### config.mk
export PLATFORM = ihp-sg13g2
export DESIGN_NAME = tft_spi_arbiter
export DESIGN_NICKNAME = d
export VERILOG_FILES = /design/src/rtl/tft_spi_arbiter_pkg.sv /design/src/rtl/tft_spi_arbiter_rr_pick.sv /design/src/rtl/tft_spi_arbiter.sv
export SDC_FILE = /design/constraint.sdc
export NUM_CORES = 1
export LEC_CHECK = 0
export BUFFER_PORTS_ARGS = -buffer_cell sg13g2_buf_4
export CORE_AREA = 18 18 81 84
export CTS_BUF_LIST = sg13g2_buf_4 sg13g2_buf_8 sg13g2_buf_16
export DETAILED_ROUTE_END_ITERATION = 7
export DIE_AREA = 0 0 99 102
export MAX_ROUTING_LAYER = Metal4
export PLACE_DENSITY = 0.61
export SLEW_MARGIN = 40
export SYNTH_ARGS = -nofsm -noshare
export SYNTH_HDL_FRONTEND = slang
export SYNTH_SLANG_ARGS = --single-unit
### constraint.sdc
create_clock -name clk -period 1.5 [get_ports clk]
set_clock_uncertainty 0.15 [all_clocks]
set_input_delay 0.45 -clock clk [delete_from_list [all_inputs] [get_ports clk]]
set_output_delay 0.45 -clock clk [all_outputs]
set_load 0.005 [all_outputs]
### src/rtl/tft_spi_arbiter_pkg.sv
// Shared display package: requester indices, default sizing and arbiter state encoding.
package tft_spi_arbiter_pkg;

    localparam int unsigned NUM_REQ_DEF = 3;

    localparam int unsigned REQ_INIT   = 0;
    localparam int unsigned REQ_SCENE  = 1;
    localparam int unsigned REQ_PLAYER = 2;

    typedef enum logic [1:0] {
        ST_IDLE  = 2'd0,
        ST_OWN   = 2'd1,
        ST_DRAIN = 2'd2
    } arb_state_e;

endpackage

### src/rtl/tft_spi_arbiter_rr_pick.sv
// Round-robin winner search over requesters 1..NUM_REQ-1, starting at rr_ptr_i.
module tft_spi_arbiter_rr_pick
    import tft_spi_arbiter_pkg::*;
#(
    parameter int unsigned NUM_REQ = NUM_REQ_DEF,
    parameter int unsigned PTR_W   = 2
) (
    input  logic [NUM_REQ-1:0] req_i,
    input  logic [PTR_W-1:0]   rr_ptr_i,
    output logic [NUM_REQ-1:0] pick_o
);

    logic             found;
    logic [PTR_W-1:0] idx;

    // First requesting index at or after the pointer, wrapping from NUM_REQ-1 back to 1.
    always_comb begin
        pick_o = '0;
        found  = 1'b0;
        idx    = '0;
        for (int unsigned off = 0; off < NUM_REQ - 1; off++) begin
            idx = PTR_W'(((32'(rr_ptr_i) - 32'd1 + off) % (NUM_REQ - 1)) + 1);
            if (!found && req_i[idx]) begin
                pick_o[idx] = 1'b1;
                found       = 1'b1;
            end
        end
    end

endmodule

### src/rtl/tft_spi_arbiter.sv
// Arbitrates several byte producers onto one SPI transmitter: fixed-priority init
// requester, round-robin for the rest, and a drain window before releasing the bus.
module tft_spi_arbiter
    import tft_spi_arbiter_pkg::*;
#(
    parameter int unsigned NUM_REQ    = NUM_REQ_DEF,
    parameter int unsigned DRAIN_IDLE = 2
) (
    input  logic                 clk,
    input  logic                 rst,
    input  logic [NUM_REQ-1:0]   req,
    input  logic [8*NUM_REQ-1:0] req_data,
    input  logic [NUM_REQ-1:0]   req_dc,
    input  logic [NUM_REQ-1:0]   req_transmit,
    input  logic                 spi_busy,
    output logic [7:0]           spi_data,
    output logic                 spi_dc,
    output logic                 spi_transmit,
    output logic [NUM_REQ-1:0]   grant,
    output logic                 bus_busy,
    output logic                 err_drop
);

    localparam int unsigned PTR_W = (NUM_REQ > 2) ? $clog2(NUM_REQ) : 1;
    localparam int unsigned CNT_W = (DRAIN_IDLE > 1) ? $clog2(DRAIN_IDLE + 1) : 1;

    arb_state_e         state_q, state_d;
    logic [NUM_REQ-1:0] grant_q, grant_d;
    logic [PTR_W-1:0]   rr_ptr_q, rr_ptr_d;
    logic [CNT_W-1:0]   cnt_q, cnt_d;
    logic               err_q, err_d;

    logic [NUM_REQ-1:0] rr_win;
    logic [NUM_REQ-1:0] win_c;
    logic               drop_c;

    tft_spi_arbiter_rr_pick #(
        .NUM_REQ (NUM_REQ),
        .PTR_W   (PTR_W)
    ) u_rr_pick (
        .req_i    (req),
        .rr_ptr_i (rr_ptr_q),
        .pick_o   (rr_win)
    );

    // Init requester beats the round-robin pick outright.
    assign win_c  = req[REQ_INIT] ? NUM_REQ'(1) : rr_win;
    assign drop_c = |(req_transmit & ~grant_q);

    // Zero-latency forward of the owner's slice; nothing passes without a grant.
    always_comb begin
        spi_data     = '0;
        spi_dc       = 1'b0;
        spi_transmit = 1'b0;
        for (int unsigned i = 0; i < NUM_REQ; i++) begin
            if (grant_q[i]) begin
                spi_data     = spi_data | req_data[8*i +: 8];
                spi_dc       = spi_dc | req_dc[i];
                spi_transmit = spi_transmit | req_transmit[i];
            end
        end
    end

    // Next-state logic for ownership, round-robin pointer, drain counter and error flag.
    always_comb begin
        state_d  = state_q;
        grant_d  = grant_q;
        rr_ptr_d = rr_ptr_q;
        cnt_d    = cnt_q;
        err_d    = err_q | drop_c;
        case (state_q)
            ST_IDLE: begin
                grant_d = '0;
                cnt_d   = '0;
                if (|req) begin
                    state_d = ST_OWN;
                    grant_d = win_c;
                    if (!req[REQ_INIT]) begin
                        for (int unsigned k = 1; k < NUM_REQ; k++) begin
                            if (rr_win[k]) begin
                                rr_ptr_d = (k == NUM_REQ - 1) ? PTR_W'(REQ_SCENE) : PTR_W'(k + 1);
                            end
                        end
                    end
                end
            end
            ST_OWN: begin
                if (!(|(req & grant_q))) begin
                    state_d = ST_DRAIN;
                    grant_d = '0;
                    cnt_d   = '0;
                end
            end
            ST_DRAIN: begin
                grant_d = '0;
                if (spi_busy) begin
                    cnt_d = '0;
                end else if (cnt_q == CNT_W'(DRAIN_IDLE - 1)) begin
                    state_d = ST_IDLE;
                    cnt_d   = '0;
                end else begin
                    cnt_d = cnt_q + CNT_W'(1);
                end
            end
            default: begin
                state_d = ST_IDLE;
                grant_d = '0;
                cnt_d   = '0;
            end
        endcase
    end

    // State registers; reset abandons any transaction immediately.
    always_ff @(posedge clk or posedge rst) begin
        if (rst) begin
            state_q  <= ST_IDLE;
            grant_q  <= '0;
            rr_ptr_q <= PTR_W'(REQ_SCENE);
            cnt_q    <= '0;
            err_q    <= 1'b0;
        end else begin
            state_q  <= state_d;
            grant_q  <= grant_d;
            rr_ptr_q <= rr_ptr_d;
            cnt_q    <= cnt_d;
            err_q    <= err_d;
        end
    end

    assign grant    = grant_q;
    assign bus_busy = (state_q != ST_IDLE);
    assign err_drop = err_q;

endmodule

==> flow_summary.ini, run 1 <==
[setup_path]
endpoint_kind = primary output
critPathBufInv = 3
critPathRequiredTime_ns = 0.90
critPathSlowestCell = dfrbpq_1
critPathKind = reg2out
critPathLaunchType = register
path_common_cell = buf_4
worstPathCellList = inv_1, buf_4, o21ai_1, buf_4
cp.arrival_ns = 0.80
path_max_fanout = 7
crit_family = buffers and inverters
crit_path_max_incr_delay_ns = 0.18

[clocking]
path_clk_slew_ns = 0.04
cts_buffer_depth = 2
cts_sinks = 9
numCtsBuffers = 3
h-tree-depth = 1
clk-insertion-delay-late_ns = 0.17
hold_buffers = 0
cts_tree = built
root_buffer = buf_4

[timing]
tightestPinTransition_ns = 0.2034
final-setup-viol-count = 0
rsz0062_at_grt = no
timing.fmax_ghz = 0.7149
timing.hold.ws_ns = 0.1241
period_needed_ns = 1.399
maxSlewViolCount = 0
finalCritPeriodShare_pct = 93.26
final.setup.tns_ns = 0
hold_viol = 0
slew_headroom_pct = 91.89
drv_fanout = 0

[place]
dpl.cell_count = 137
io_buffers = 50
gp_congestion = 0.5866
hpwl_mm = 3.119

[routing]
drt-pass1-iter-count = 4
vias = 752
routed_wl_mm = 3.529
viasPerCell = 5.333
dr_wl_metal4_um = 48
wl_metal3_mm = 2.027
drcViolationCount = 0
wl_per_cell_um = 25.03
ant_nets = 0
wl_metal2_mm = 1.453
drt_first_iter_violations = 39

[floorplan]
die_w_um = 99
io_pins = 51
die_h_um = 102
tap-cell-count = 0
coreArea_sq_um = 4010
initial_core_util_pct = 27.10
dieArea_sq_um = 10100
rows = 17

[yosys]
yosys_warnings = 1
syn_nets = 119
syn_avg_cell_area_sq_um = 13.09
synthCells = 83
synth-seq-cells = 9
yosysSeqAreaShare_pct = 40.58
netlist_area_sq_um = 1087
ys_types = 19

[global_route]
grt_max_degree = 9
busiest_layer = Metal2
grtUsagemetal2_pct = 10.81
antenna_found_initial = 0
grt_pass1_wl_mm = 5.320
grt_overflow_total = 0
grt_usage_pct = 6.739
use_metal4_pct = 0
metal3_usage_pct = 8.844
grt_pass1_vias = 778

[finish]
final_nets = 178
final_cell_mix = buf_4, inv_1, o21ai_1, a22oi_1, dfrbpq_1
layout-drive-gt1-share_pct = 41.84
antennaDiodeCount = 0
final_common_cell = buf_4
syn2layout_area_growth_pct = 75.46
fin_util_pct = 47.56
stdcell_count = 141

[run_status]
outcome = finished clean

[power]
seqPwrFrac_pct = 43.5
clkPwrFrac_pct = 12.8
p_leak_nw = 147.0
swShare_pct = 27.85
p_int_w = 0.0007464
power_density_nw_per_um2 = 542.6
p_switching_w = 0.0002881
p_comb_share_pct = 43.7
ir_drop_mv = 9.056

[job]
cap_violations = 0

[hold_path]
hold_class = reg2reg
-- layer usage --
metal	up-vias	share of wire, %
Metal1	413	-
Metal2	329	41
Metal3	10	57
Metal4	0	1.4
Metal5	-	0
-- registers in the layout (all words and copies together), names as in the netlist --
register	flops
cnt_q	2
err_drop	1
grant	3
rr_ptr_q	1
state_q	2
-- path summary, 6_finish.rpt --
check / slack [ns] / cells after the start / endpoint / start
setup / recovery: 0.10 / 4 / spi_data[1] / grant[0]
setup reg to reg: 0.53 / 4 / cnt_q[0] / state_q[0]
max in group asynchronous: 0.59 / 3 / grant[2] / rst
min in group asynchronous: 0.50 / 2 / rr_ptr_q[0] / rst
hold reg to reg: 0.12 / 2 / cnt_q[1] / cnt_q[1]
hold / removal: 0.12 / 2 / cnt_q[1] / cnt_q[1]
-- synth_stat cells --
| cell | count | area [sq um] |
|---|---|---|
| dfrbpq_1 | 9 | 440.9 |
| buf_2 | 1 | 9.072 |
| nand2b_1 | 3 | 27.22 |
| inv_1 | 17 | 92.53 |
| or2_1 | 2 | 18.14 |
| nand3b_1 | 1 | 12.70 |
| and2_1 | 1 | 9.072 |
| a22oi_1 | 12 | 130.2 |
| a21o_2 | 1 | 14.52 |
| a221oi_1 | 2 | 29.03 |
| nor3_2 | 1 | 16.33 |
| a21o_1 | 1 | 12.70 |
| nand2_1 | 5 | 36.29 |
| o21ai_1 | 14 | 127.0 |
| nor2b_1 | 2 | 18.14 |
| buf_1 | 2 | 14.52 |
| a21oi_1 | 4 | 36.29 |
| nand3_1 | 3 | 27.22 |
| nor2_1 | 2 | 14.52 |
-- power by group through the flow --
stage	Sequential [W]	Combinational (W)	Clock, W
floorplan	0.000454	0.000176	0
global placement	0.000453	0.000453	0
detailed placement	0.000454	0.000455	0
CTS	0.000450	0.000457	0.000139
global route	0.000459	0.000498	0.000149
finish	0.000450	0.000452	0.000133
-- cell families (layout without fill, tap and decap cells) --
| group | count (synthesis) | after routing | share of synthesized area [%] |
|---|---|---|---|
| buffers and inverters | 20 | 78 | 10.69 |
| flip-flops | 9 | 9 | 40.58 |
| AO/OA/AOI/OAI | 34 | 34 | 32.19 |
| AND/OR/NAND/NOR | 20 | 20 | 16.53 |
-- metrics by stage --
step           power [W]  instance area (sq um)  setup slack (ns)
2_1_floorplan  0.0006298                   1087            0.3184
3_3_place_gp   0.0009060                   1856            0.1499
3_5_place_dp   0.0009085                   1856            0.1304
4_1_cts         0.001046                   1905           0.03456
5_1_grt         0.001107                   1907          0.006801
6_report        0.001035                   1907            0.1011
-- area by class of cell --
cell class | count | area [sq um]
sequential | 9 | 442.7
fill | 248 | 2103
timing repair buffer | 57 | 792.9
clock buffer | 3 | 43.55
multi-input combinational | 54 | 529.8
clock inverter | 1 | 5.443
inverter | 17 | 92.53
-- worst register-to-register path, delay by kind of cell, from the launching register on --
family / cells / stage delay (ns)
compound gates: 2 / 0.24
buf+inv: 1 / 0.16
flops: 1 / 0.18
simple gates: 1 / 0.11
-- what timing repair did --
action                     CTS  global route
hold endpoints to repair     0             0
resized for setup            0             1
setup buffers                0             0
setup endpoints to repair    0             5
(Power assumes the default switching activity.)
==> inputs of run 2 (changes only) <==
CORE_AREA = 35 35 98 101   (was 18 18 81 84)
DIE_AREA = 0 0 133 136   (was 0 0 99 102)
PLACE_DENSITY = 0.56   (was 0.61)
==> flow_summary.ini, run 2 (synthesis results as in run 1) <==
[run_status]
outcome = finished clean

[power]
p_switching_w = 0.0002942
power_density_nw_per_um2 = 546.2
p_comb_share_pct = 43.6
swShare_pct = 28.35
p_total_w = 0.001038
ir_drop_mv = 3.302
p_int_w = 0.0007434
seqPwrFrac_pct = 43.6
clkPwrFrac_pct = 12.8
p_leak_nw = 135.8

[clocking]
numCtsBuffers = 3
cts_buffer_depth = 2
cts_tree = built
h-tree-depth = 1
hold_buffers = 0
root_buffer = buf_4
clk-insertion-delay-late_ns = 0.17
path_clk_slew_ns = 0.04
cts_sinks = 9

[floorplan]
coreArea_sq_um = 3803
die_h_um = 136
tap-cell-count = 0
dieArea_sq_um = 18090
rows = 16
initial_core_util_pct = 28.58
die_w_um = 133
io_pins = 51

[global_route]
grt_usage_pct = 4.614
grt_overflow_total = 0
use_metal4_pct = 0
grt_pass1_wl_mm = 6.199
grt_max_degree = 9
grtUsagemetal2_pct = 5.781
busiest_layer = Metal3
antenna_found_initial = 0
grt_pass1_vias = 846
metal3_usage_pct = 7.270

[setup_path]
critPathBufInv = 2
crit_family = buffers and inverters
critPathKind = reg2out
critPathRequiredTime_ns = 0.90
r2r_start = state_q[0]
cp.arrival_ns = 0.80
rr_worst_depth = 4
critPathLaunchType = register
path_common_cell = buf_4
worstPathCellList = buf_4, a22oi_1, o21ai_1, buf_4
path_max_fanout = 8
endpoint_kind = primary output
critPathSlowestCell = dfrbpq_1
timing.rr.end = grant[1]
reg2reg_slack_ns = 0.52
crit_path_max_incr_delay_ns = 0.23

[timing]
setup_slack_ns = 0.09734
final.setup.tns_ns = 0
tightestPinTransition_ns = 0.2177
final-setup-viol-count = 0
hold_viol = 0
maxSlewViolCount = 0
drv_fanout = 0
finalCritPeriodShare_pct = 93.51
timing.fmax_ghz = 0.7129
rsz0062_at_grt = no
slew_headroom_pct = 91.32
period_needed_ns = 1.403

[finish]
stdcell_count = 140
antennaDiodeCount = 0
nFillCells = 222
final_nets = 177
multi_input_area_sq_um = 529.8
final_common_cell = buf_4
layout-drive-gt1-share_pct = 42.14
regArea_sq_um = 440.9
largest_reg_flops = 3
final_cell_mix = buf_4, inv_1, o21ai_1, a22oi_1, dfrbpq_1
syn2layout_area_growth_pct = 74.79

[routing]
viasPerCell = 5.600
vias = 784
drcViolationCount = 0
drt_first_iter_violations = 17
ant_nets = 0
routed_wl_mm = 4.404
drt-pass1-iter-count = 3
wl_per_cell_um = 31.46

[place]
dp_slack_ns = 0.1342
io_buffers = 50
gp_congestion = 0.7180
hpwl_mm = 4.009
dpl.cell_count = 136

[hold_path]
hold_class = reg2reg
holdPathEnd = cnt_q[1]
hold_path.startpoint = cnt_q[1]
holdPathStages = 2

[job]
cap_violations = 0
-- run 2: cell type report --
type,count,area share [%]
repair buffers,56,41.36
multi-input cells,54,27.89
flip-flops and latches,9,23.21
inverters,17,4.967
clock buffers,3,2.292
clock inverters,1,0.2865
-- run 2: worst max path at each step --
| stage | from | to | slack, ns | cells after the start |
|---|---|---|---|---|
| 4_1_cts | grant[0] | spi_data[5] | 0.03 | 4 |
| 5_1_grt | grant[2] | spi_transmit | 0.01 | 4 |
| 3_5_place_dp | req_data[3] | spi_data[3] | 0.13 | 4 |
| 3_3_place_gp | req_data[9] | spi_data[1] | 0.13 | 4 |
| 2_1_floorplan | req_data[8] | spi_data[0] | 0.32 | 2 |
| 6_report | grant[1] | spi_data[6] | 0.1 | 4 |
-- run 2: power groups by stage --
| stage | Combinational [W] | Clock [W] | Sequential [W] |
|---|---|---|---|
| floorplan | 0.000176 | 0 | 0.000454 |
| global placement | 0.000455 | 0 | 0.000457 |
| detailed placement | 0.000458 | 0 | 0.000456 |
| CTS | 0.000461 | 0.000138 | 0.000452 |
| global route | 0.000505 | 0.000147 | 0.000459 |
| finish | 0.000452 | 0.000133 | 0.000452 |
-- run 2: tightest hold or removal path, cell delays in order (launching register included) --
cell and delay, ns:
dfrbpq_1 0.18, inv_1 0.03, a21oi_1 0.03
-- run 2: what timing repair did --
action                                  in CTS  in global routing
setup buffers                                0                  0
endpoints found under the setup margin       3                  5
pin swaps                                    0                  0
gates resized for setup                      1                  3
-- run 2: per-layer routing --
layer	vias up	part of all wire (%)	routed length (um)
Metal5	-	0	0
Metal4	0	0.25	11
Metal3	4	63	2773
Metal2	371	37	1619
Metal1	409	-	-
-- run 2: metrics by stage --
step,area (sq um),utilization [%],hold WS [ns]
6_report,1900,49.95,0.1269
5_1_grt,1900,49.95,0.1460
4_1_cts,1891,49.71,0.1275
3_5_place_dp,1840,48.38,0.1149
3_3_place_gp,1840,48.38,0.1099
2_1_floorplan,1087,-,0.09443
==> inputs of run 3 (changes only) <==
RECOVER_POWER = 100   (was default)
==> flow_summary.ini, run 3 (synthesis results as in run 1) <==
[run_status]
outcome = finished clean

[setup_path]
path_depth = 4
r2r_start = state_q[0]
critPathKind = reg2out
critPathBufInv = 2
critPathLaunchType = register
critPathRequiredTime_ns = 0.90
reg2reg_slack_ns = 0.53
critPathSlowestCell = dfrbpq_1
crit_end = spi_transmit
path_max_fanout = 6
endpoint_kind = primary output
crit_path_max_incr_delay_ns = 0.24
crit_family = buffers and inverters
startpoint = grant[2]
timing.rr.end = grant[1]
rr_worst_depth = 4
cp.arrival_ns = 0.80
worstPathCellList = buf_1, a22oi_1, o21ai_1, buf_4

[power]
p_switching_w = 0.0002903
ir_drop_mv = 3.302
p_int_w = 0.0007357
power_density_nw_per_um2 = 544.3
p_leak_nw = 135.5
swShare_pct = 28.29
p_comb_share_pct = 43.1
clkPwrFrac_pct = 13.0
seqPwrFrac_pct = 43.9

[timing]
drv_fanout = 0
period_needed_ns = 1.401
final-setup-viol-count = 0
finalCritPeriodShare_pct = 93.39
hold_viol = 0
maxSlewViolCount = 0
rsz0062_at_grt = no
slew_headroom_pct = 91.32
tightestPinTransition_ns = 0.2176
timing.fmax_ghz = 0.7139
final.setup.tns_ns = 0
setup_slack_ns = 0.09919

[finish]
final_common_cell = buf_4
syn2layout_area_growth_pct = 73.46
layout-drive-gt1-share_pct = 37.14
largest_reg_flops = 3
final_cell_mix = buf_4, inv_1, o21ai_1, a22oi_1, dfrbpq_1
regArea_sq_um = 440.9
antennaDiodeCount = 0
final_nets = 177
stdcell_count = 140
multi_input_area_sq_um = 522.5
nFillCells = 224

[job]
cap_violations = 0

[floorplan]
coreArea_sq_um = 3803
dieArea_sq_um = 18090
tap-cell-count = 0
io_pins = 51
die_w_um = 133
initial_core_util_pct = 28.58
die_h_um = 136
rows = 16

[place]
io_buffers = 50
dpl.cell_count = 136
gp_congestion = 0.7180
dp_slack_ns = 0.1342
hpwl_mm = 4.009

[clocking]
h-tree-depth = 1
clk-insertion-delay-late_ns = 0.17
numCtsBuffers = 3
cts_tree = built
cts_buffer_depth = 2
cts_sinks = 9
path_clk_slew_ns = 0.04
hold_buffers = 0
root_buffer = buf_4

[routing]
drt_first_iter_violations = 22
vias = 782
routed_wl_mm = 4.401
drcViolationCount = 0
viasPerCell = 5.586
ant_nets = 0
wl_per_cell_um = 31.44
drt-pass1-iter-count = 2

[global_route]
grt_pass1_vias = 846
grt_usage_pct = 4.614
metal3_usage_pct = 7.270
grt_pass1_wl_mm = 6.199
grt_overflow_total = 0
use_metal4_pct = 0
grtUsagemetal2_pct = 5.781
grt_max_degree = 9
antenna_found_initial = 0
busiest_layer = Metal3

[hold_path]
hold_class = reg2reg
[run 3: changes by cell type in the layout (fill, tap and decap cells not counted), sizes merged]
cell | before | now
buf | 59 | 54
dlygate4sd2 | 0 | 5
[run 3: metal layers]
layer | share of wire (%) | vias up | routed length, um
Metal1 | - | 411 | -
Metal2 | 37 | 369 | 1642
Metal3 | 63 | 2 | 2753
Metal4 | 0.11 | 0 | 5
Metal5 | 0 | - | 0
[run 3: timing repair]
item                                    in CTS  in global routing
setup buffers                                0                  0
cloned                                       0                  0
endpoints found under the setup margin       3                  5
gates resized for setup                      1                  3
[run 3: layout make-up]
type	count	share of cell area (%)
clock inverters	1	0.2887
inverters	17	5.005
repair buffers	56	41.29
multi-input cells	54	27.72
flip-flops and latches	9	23.39
clock buffers	3	2.310
[run 3: through the flow]
stage           power, W  util, %  hold WS [ns]  instance area (sq um)
2_1_floorplan  0.0006298        -       0.09443                   1087
6_report        0.001026    49.57        0.1270                   1885
3_5_place_dp   0.0009141    48.38        0.1149                   1840
3_3_place_gp   0.0009119    48.38        0.1099                   1840
5_1_grt         0.001099    49.57        0.1460                   1885
4_1_cts         0.001052    49.71        0.1275                   1891
[run 3: worst reg2reg max path: stages (launching register included)]
cell and delay (ns):
dfrbpq_1 0.18, buf_1 0.16, nand2b_1 0.11, a21o_2 0.16
o21ai_1 0.09
[run 3: power by group through the flow]
stage / Sequential, W / Combinational, W / Clock (W)
after floorplan: 0.000454 / 0.000176 / 0
after global placement: 0.000457 / 0.000455 / 0
after detailed placement: 0.000456 / 0.000458 / 0
after CTS: 0.000452 / 0.000461 / 0.000138
after global routing: 0.000457 / 0.000495 / 0.000147
final: 0.000450 / 0.000442 / 0.000134
[run 3: how the worst min path moves through the flow]
stage | start | endpoint | slack, ns | cells past startpoint
2_1_floorplan | cnt_q[1] | cnt_q[1] | 0.09 | 2
3_3_place_gp | cnt_q[1] | cnt_q[1] | 0.11 | 2
3_5_place_dp | cnt_q[1] | cnt_q[1] | 0.11 | 2
4_1_cts | cnt_q[1] | cnt_q[1] | 0.13 | 2
5_1_grt | cnt_q[1] | cnt_q[1] | 0.15 | 2
6_report | cnt_q[1] | cnt_q[1] | 0.13 | 2
